**config.mk**
```make
export PLATFORM = asap7
export DESIGN_NAME = io_input_controller
export DESIGN_NICKNAME = d
export VERILOG_FILES = /design/src/rtl/io_input_controller.sv
export SDC_FILE = /design/constraint.sdc
export NUM_CORES = 1
export LEC_CHECK = 0
export BUFFER_PORTS_ARGS = -buffer_cell BUFx2_ASAP7_75t_R
export CAP_MARGIN = 20
export CORE_ASPECT_RATIO = 1.25
export CORE_UTILIZATION = 50
export CORNER = TC
export DETAILED_ROUTE_END_ITERATION = 7
export GPL_ROUTABILITY_DRIVEN = 0
export PLACE_DENSITY = 0.87
export SKIP_CTS_REPAIR_TIMING = 1
export SYNTH_ARGS = -nofsm -noshare
export SYNTH_HDL_FRONTEND = slang
export SYNTH_SLANG_ARGS = --single-unit
```
**constraint.sdc**
```tcl
# times in ps, capacitances in fF
create_clock -name Clock -period 820 [get_ports Clock]
set_input_delay 41 -clock Clock [delete_from_list [all_inputs] [get_ports Clock]]
set_output_delay 41 -clock Clock [all_outputs]
set_load 5 [all_outputs]
```
**src/rtl/io_input_controller.sv**
```systemverilog
// Purpose : I/O sequencer for IN/OUT instructions; stalls the CPU on IN until a debounced
//           press/release of the confirm button, captures the switch bank on the press.
// Latency : OUT updates Output on the next edge; IN completes at the earliest after
//           2 sync + 2*DEBOUNCE_CYCLES + edge/state cycles after the request (ReadValid pulse).
// Backpressure: Stall is held high combinationally from the request cycle until DONE,
//           where it drops for exactly one cycle together with the ReadValid pulse.
//
// Ports:
//   Clock, Reset          - system clock, asynchronous active-high reset
//   IORead, IOWrite       - CPU request strobes (IORead held until Stall drops)
//   WriteData[31:0]       - value for the display register on IOWrite
//   Switches[12:0], SetN  - board switch bank and active-low confirm button (async)
//   Stall                 - freezes the CPU while high
//   ReadData[31:0]        - captured switches, zero-extended; ReadValid one-cycle strobe
//   Output[31:0]          - display register; OutputValid sticky after first write
//   Waiting               - high while waiting for the press (LED)
//   TimedOut              - one-cycle pulse on timeout (tied 0 unless IO_TIMEOUT_EN)
//
// Optional feature macro: IO_TIMEOUT_EN (abandons WAIT_PRESS after TIMEOUT_CYCLES cycles).

module io_input_controller #(
    parameter int DEBOUNCE_CYCLES = 4,
    parameter int TIMEOUT_CYCLES  = 1000
) (
    input  logic        Clock,
    input  logic        Reset,
    input  logic        IORead,
    input  logic        IOWrite,
    input  logic [31:0] WriteData,
    input  logic [12:0] Switches,
    input  logic        SetN,
    output logic        Stall,
    output logic [31:0] ReadData,
    output logic        ReadValid,
    output logic [31:0] Output,
    output logic        OutputValid,
    output logic        Waiting,
    output logic        TimedOut
);

    // Elaboration-time parameter sanity checks.
    if (DEBOUNCE_CYCLES < 1) begin : g_bad_debounce
        $error("DEBOUNCE_CYCLES must be at least 1");
    end
    if (TIMEOUT_CYCLES < 1) begin : g_bad_timeout
        $error("TIMEOUT_CYCLES must be at least 1");
    end

    localparam int              DB_W    = $clog2(DEBOUNCE_CYCLES + 1);
    localparam logic [DB_W-1:0] DB_LAST = DB_W'(DEBOUNCE_CYCLES - 1);

    typedef enum logic [1:0] {
        S_IDLE         = 2'd0,
        S_WAIT_PRESS   = 2'd1,
        S_WAIT_RELEASE = 2'd2,
        S_DONE         = 2'd3
    } state_t;

    // ------------------------------------------------------------------
    // Button path: 2-flop synchronizer, debounce counter, edge detectors
    // ------------------------------------------------------------------
    logic            sync1_q, sync2_q;
    logic            raw_press;
    logic            pressed_q, pressed_d;
    logic [DB_W-1:0] db_cnt_q, db_cnt_d;
    logic            press_edge_q, press_edge_d;
    logic            release_edge_q, release_edge_d;

    assign raw_press = ~sync2_q;

    always_comb begin
        pressed_d = pressed_q;
        db_cnt_d  = '0;
        // Any sample agreeing with the accepted level restarts the count,
        // so only DEBOUNCE_CYCLES consecutive disagreeing samples toggle it.
        if (raw_press != pressed_q) begin
            if (db_cnt_q == DB_LAST) begin
                pressed_d = ~pressed_q;
            end else begin
                db_cnt_d = db_cnt_q + 1'b1;
            end
        end
        press_edge_d   =  pressed_d & ~pressed_q;
        release_edge_d = ~pressed_d &  pressed_q;
    end

    always_ff @(posedge Clock or posedge Reset) begin
        if (Reset) begin
            sync1_q        <= 1'b1;
            sync2_q        <= 1'b1;
            pressed_q      <= 1'b0;
            db_cnt_q       <= '0;
            press_edge_q   <= 1'b0;
            release_edge_q <= 1'b0;
        end else begin
            sync1_q        <= SetN;
            sync2_q        <= sync1_q;
            pressed_q      <= pressed_d;
            db_cnt_q       <= db_cnt_d;
            press_edge_q   <= press_edge_d;
            release_edge_q <= release_edge_d;
        end
    end

    // ------------------------------------------------------------------
    // Optional WAIT_PRESS timeout
    // ------------------------------------------------------------------
    state_t state_q, state_d;
    logic   timeout_hit;

`ifdef IO_TIMEOUT_EN
    logic [31:0] tmo_cnt_q, tmo_cnt_d;
    logic        timed_out_q, timed_out_d;

    always_comb begin
        // Held at zero outside WAIT_PRESS, so it starts from 0 on every entry.
        tmo_cnt_d   = (state_q == S_WAIT_PRESS) ? tmo_cnt_q + 32'd1 : 32'd0;
        timeout_hit = (state_q == S_WAIT_PRESS) && (tmo_cnt_q == 32'(TIMEOUT_CYCLES - 1));
        // A press edge arriving in the timeout cycle takes priority.
        timed_out_d = timeout_hit && !press_edge_q;
    end

    always_ff @(posedge Clock or posedge Reset) begin
        if (Reset) begin
            tmo_cnt_q   <= 32'd0;
            timed_out_q <= 1'b0;
        end else begin
            tmo_cnt_q   <= tmo_cnt_d;
            timed_out_q <= timed_out_d;
        end
    end

    assign TimedOut = timed_out_q;
`else
    assign timeout_hit = 1'b0;
    assign TimedOut    = 1'b0;
`endif

    // ------------------------------------------------------------------
    // Sequencing FSM with registered outputs
    // ------------------------------------------------------------------
    logic [31:0] read_data_q, read_data_d;
    logic        read_valid_q, read_valid_d;
    logic [31:0] output_q, output_d;
    logic        output_valid_q, output_valid_d;

    always_comb begin
        state_d        = state_q;
        read_data_d    = read_data_q;
        read_valid_d   = 1'b0;
        output_d       = output_q;
        output_valid_d = output_valid_q;

        case (state_q)
            S_IDLE: begin
                // A simultaneous read and write are both honoured.
                if (IOWrite) begin
                    output_d       = WriteData;
                    output_valid_d = 1'b1;
                end
                if (IORead) begin
                    state_d = S_WAIT_PRESS;
                end
            end
            S_WAIT_PRESS: begin
                // Only a fresh 0->1 edge counts; a button already held on entry
                // produced its edge earlier and is ignored.
                if (press_edge_q) begin
                    read_data_d = {19'b0, Switches};
                    state_d     = S_WAIT_RELEASE;
                end else if (timeout_hit) begin
                    read_data_d  = 32'd0;
                    read_valid_d = 1'b1;
                    state_d      = S_DONE;
                end
            end
            S_WAIT_RELEASE: begin
                if (release_edge_q) begin
                    read_valid_d = 1'b1;
                    state_d      = S_DONE;
                end
            end
            S_DONE: begin
                // The CPU advances on this edge, so never re-enter on a lingering IORead.
                state_d = S_IDLE;
            end
            default: begin
                state_d = S_IDLE;
            end
        endcase
    end

    always_ff @(posedge Clock or posedge Reset) begin
        if (Reset) begin
            state_q        <= S_IDLE;
            read_data_q    <= 32'd0;
            read_valid_q   <= 1'b0;
            output_q       <= 32'd0;
            output_valid_q <= 1'b0;
        end else begin
            state_q        <= state_d;
            read_data_q    <= read_data_d;
            read_valid_q   <= read_valid_d;
            output_q       <= output_d;
            output_valid_q <= output_valid_d;
        end
    end

    // Combinational so the CPU freezes in the very cycle the read request appears.
    assign Stall = ~Reset & (((state_q == S_IDLE) & IORead) |
                             (state_q == S_WAIT_PRESS) |
                             (state_q == S_WAIT_RELEASE));

    assign Waiting     = (state_q == S_WAIT_PRESS);
    assign ReadData    = read_data_q;
    assign ReadValid   = read_valid_q;
    assign Output      = output_q;
    assign OutputValid = output_valid_q;

endmodule

```
After elaboration in Yosys (flattened, before gate mapping) --
Cells that the tools add are included.
Storage, ports and cells: word-level logic and storage cells 45, output and inout port bits 69, bits in registers 76, bits of input ports 50
Operators by class: mux-type cells 11, reduce and logical (&&, ||, !) cells 4, bitwise gates (word level) 10, $add $sub $neg 1, equal/unequal tests 8
Operator list (count):
- $mux W32 | 1
- $pmux W2 S4 | 1
- $mux W2 | 3
- $mux W3 | 2
- $and A1 B1 Y1 | 4
- $eq A2 B2 Y1 const B | 2
- $mux W1 | 4
- $ne A2 B2 Y1 const B | 2
- $not A1 Y1 | 4
- $reduce_and A2 Y1 | 2
- $add A3 B1 Y3 const B | 1
- $eq A3 B2 Y1 const B | 1
- $reduce_and A3 Y1 | 1
- $eq A2 B1 Y1 const B | 1
- $logic_not A2 Y1 | 1
- $ne A2 B1 Y1 const B | 1
- $or A1 B1 Y1 | 2
- $ne A1 B1 Y1 | 1

Logic depth before layout (Yosys ltp) --
word-level depth 5, depth in mapped cells 6, depth with buffers taken out 3

Worst setup path after synthesis --
No wires, ideal clock.
kind input -> output, from in Reset, to out Stall, buffers on the path 0, cell stages on the path 2, arrival time 301.0 ps, data required time 779.0 ps, setup slack 478.0 ps, cell sequence INVx1 OA211x2
On the way: cells in the longest elaborated chain, start to end 2
Ends and longest elaborated chain:
- start: declaration | line 26 | input logic Reset,
- $not A1 Y1 | line 210 | assign Stall = ~Reset & (((state_q == S_IDLE) & IORead) |
- $and A1 B1 Y1 | line 210
- end: declaration | line 32 | output logic Stall,
No other way between the ends.

Worst setup path in the final report --
from reg state_q[0], to reg output_q[10], in the netlist Output[10]
On the way: cells in the longest elaborated chain, start to end 2
Ends and longest elaborated chain:
- start: declaration | line 108 | state_t state_q, state_d;
- start signal: assignment | line 201 | state_q <= state_d;
- $logic_not A2 Y1 | line 154 | case (state_q)
- $reduce_and A2 Y1 (no line)
- end signal: assignment | line 204 | output_q <= output_d;
- end: declaration | line 144 | logic [31:0] output_q, output_d;
No other way between the ends. A chain may end at the register's enable or synchronous reset.

==> run_results.csv <==
group,metric,value,unit
run_status,status,"completed",
cells_and_area,drive_gt1_frac,0.461,
yosys,syn_area_per_cell,0.149,sq um
min_path,worstHoldEndpoint,"sync1_q",
setup_path,worst_ep_required_time,863,ps
timing,setup_viol,0,
power,pwr_density_cell,8000,nW/um^2
yosys,netlist_instances,259,
clock_network,cts.sinks,57,
power,sw_frac_of_total,0.397,
timing,max_freq,2680,MHz
min_path,hold_start,"SetN",
min_path,min-delay-path-class,"input port to flop",
routing,dr.pass1.iters,3,
setup_path,timing.rr.start,"state_q[0]",
yosys,seq_area_frac_synth,0.561,
yosys,yosys_warnings,1,
power,intPower,0.253,mW
clock_network,clk_pin_slew,28,ps
floorplan,rows,36,
floorplan,die_h,11.8,um
power,pwr-share-seq,0.371,
timing,layout_setup_ws,447,ps
routing,finalWirelength,797,um
power,power_frac_comb,0.471,
power,p_leak,34.1,nW
routing,drc_errors,0,
yosys,synthAdderAreaFrac,0,
timing,worstMarginPinSlew,179,ps
yosys,synth_flop_cell,"DFFASRHQNx1",
floorplan,coreArea,75.6,sq um
timing,fin_crit_sh,0.455,
placed_design,dpl_worst_slack,459,ps
setup_path,crit_type,"flop to flop",
global_routing,grt-busiest-layer,"M2",
yosys,synth_common_cells,"DFFASRHQNx1, INVx1, OA21x2, NAND2x1, BUFx2",
yosys,synth_xor_area_frac,0.00832,
routing,ant_nets,0,
run,max-cap-violations,0,
setup_path,ff2ff_path_depth,3,
cells_and_area,multi_input_area,11.2,sq um
global_routing,first_global_vias,2633,
yosys,syn_area,38.6,sq um
clock_network,cts_buffers,9,
floorplan,die_w,9.85,um
setup_path,worst-r2r-setup-slack,447,ps
power,clkPwrFrac,0.158,
clock_network,h-tree-depth,3,
timing,skew,4.77,ps
cells_and_area,n_antenna_cell,0,
timing,whs,12.3,ps
floorplan,dieArea,116,sq um
routing,via_count,2866,
global_routing,m2_usage,0.155,
placed_design,dp_hpwl,571,um
yosys,synthTopCellsByArea,"DFFASRHQNx1, OA21x2, NAND2x1",
yosys,synth_simple_gate_area_frac,0.149,
power,vdd_drop_max,1780,uV
yosys,synth_top_cell_by_area,"DFFASRHQNx1",
cells_and_area,fillers,401,
setup_path,cp-end-kind,"flop",
power,p_switching,0.166,mW
min_path,hold_depth,3,
yosys,synth-seq-cells,57,
placed_design,dpl-instance-area,48.1,sq um
clock_network,cts_tree,"done",
clock_network,cts_buffer_depth,2,
global_routing,grt_pass1_wl,1150,um
timing,slew_violations,0,
floorplan,start_util,0.510,
timing,fin_crit,373,ps
cells_and_area,fin_util,0.693,
global_routing,grt_max_degree,59,
setup_path,startpoint_type,"flop",
global_routing,grtUsagem3,0.150,
yosys,async_flop_share,1.00,
yosys,synth.top_cell.area_share,0.561,
cells_and_area,nNetsFinal,497,
routing,drtIter0Drc,90,
yosys,synth_cell_types,25,
routing,viasPerCell,5.48,
clock_network,root_buffer,"BUFx2",
timing,finalHoldViolCount,0,
setup_path,cp_max_fo,44,
cells_and_area,design_area,52.4,sq um
yosys,synth_comb_area_leader,"simple AND/OR/NAND/NOR gates",
timing,tns,0,ps
yosys,yosys.cell_count.top_type,"DFFASRHQNx1",
placed_design,port_buffers,98,
timing,max_slew_margin,0.440,
cells_and_area,register_area,21.6,sq um
setup_path,worst_r2r_endpoint,"Output[10]",
floorplan,top_level_ports,119,
timing,rsz0062_at_grt,"no",
yosys,synth-compound-area-share,0.134,
routing,avgRoutedWirePerCell,1.52,um
global_routing,grt_usage,0.0792,
global_routing,grt_overflow,0,
cells_and_area,areaGrowthSynthToFinish,35.9,%
global_routing,grt_util_m4,0.0378,
setup_path,arrival,416,ps
clock_network,clk_latency,59,ps
-- cells in the final DEF (no fill, tap or decap), drive strengths merged --
| cell type | netlist | routed |
|---|---|---|
| OA21 | 45 | 45 |
| TIELO | 1 | 20 |
| NOR2 | 1 | 1 |
| BUF | 32 | 149 |
| NAND2 | 33 | 33 |
| AND3 | 2 | 2 |
| OR5 | 1 | 1 |
| TIEHI | 1 | 57 |
| AND4 | 1 | 1 |
| OR4 | 14 | 14 |
| AO21 | 4 | 4 |
| NAND3 | 1 | 1 |
| XOR2 | 1 | 1 |
| OR3 | 1 | 1 |
| DFFASRHQN | 57 | 57 |
| XNOR2 | 1 | 1 |
| OA211 | 2 | 2 |
| INV | 56 | 56 |
| AND2 | 5 | 5 |
-- sequential cells by signal, indices dropped and copies added (netlist names) --
signal	flops
pressed_q	1
sync1_q	1
Output	32
OutputValid	1
db_cnt_q	3
press_edge_q	1
release_edge_q	1
ReadValid	1
ReadData	13
sync2_q	1
state_q	2
-- critical path, cell delays in order (launching register included) --
cell and delay [ps]:
DFFASRHQNx1 122, NAND3x2 90, BUFx3 82, OA21x2 43
-- stage by stage --
stage | power (mW) | instances
finish | 0.419 | 523
global route | 0.433 | 523
CTS | 0.418 | 489
detailed placement | 0.352 | 474
global placement | 0.349 | 474
floorplan | 0.310 | 334
-- metal layers --
metal	vias to the layer above	wire length, um	part of all wire
M7	-	0	0
M3	219	388	0.49
M4	76	81	0.10
M5	0	68	0.085
M2	1494	259	0.32
M6	0	0	0
M1	1077	-	-
-- cell families (layout without fill, tap and decap cells) --
family / count (synthesis) / after routing
and+or+nand+nor: 59 / 59
xor gates and xnor gates: 2 / 2
buffers and inverters: 88 / 205
other: 2 / 77
DFF: 57 / 57
AOI/OAI and AO/OA: 51 / 51
-- area by class of cell --
class / count / area share
Sequential cell: 57 / 0.412
Multi-Input combinational cell: 112 / 0.214
Timing Repair Buffer: 134 / 0.187
Tie cell: 77 / 0.0643
Inverter: 56 / 0.0476
Tap cell: 72 / 0.0401
Clock buffer: 15 / 0.0342
-- worst max path at each step --
| stage | startpoint | endpoint | slack, ps | depth (start not counted) |
|---|---|---|---|---|
| 4_1_cts | state_q[0] | Output[17] | 455 | 3 |
| 3_3_place_gp | state_q[0] | Output[24] | 464 | 3 |
| 2_1_floorplan | Reset | Stall | 478 | 2 |
| 5_1_grt | state_q[0] | Output[19] | 436 | 3 |
| 6_report | state_q[0] | Output[10] | 447 | 3 |
| 3_5_place_dp | state_q[0] | Output[23] | 459 | 3 |
-- power groups by stage --
stage          combinational [mW]  clock, mW  sequential (mW)
5_1_grt                     0.205     0.0702            0.158
6_report                    0.197     0.0664            0.155
3_5_place_dp                0.194          0            0.158
4_1_cts                     0.195     0.0672            0.155
2_1_floorplan               0.158          0            0.152
3_3_place_gp                0.191          0            0.157
Power figures use the tool's default switching activity.
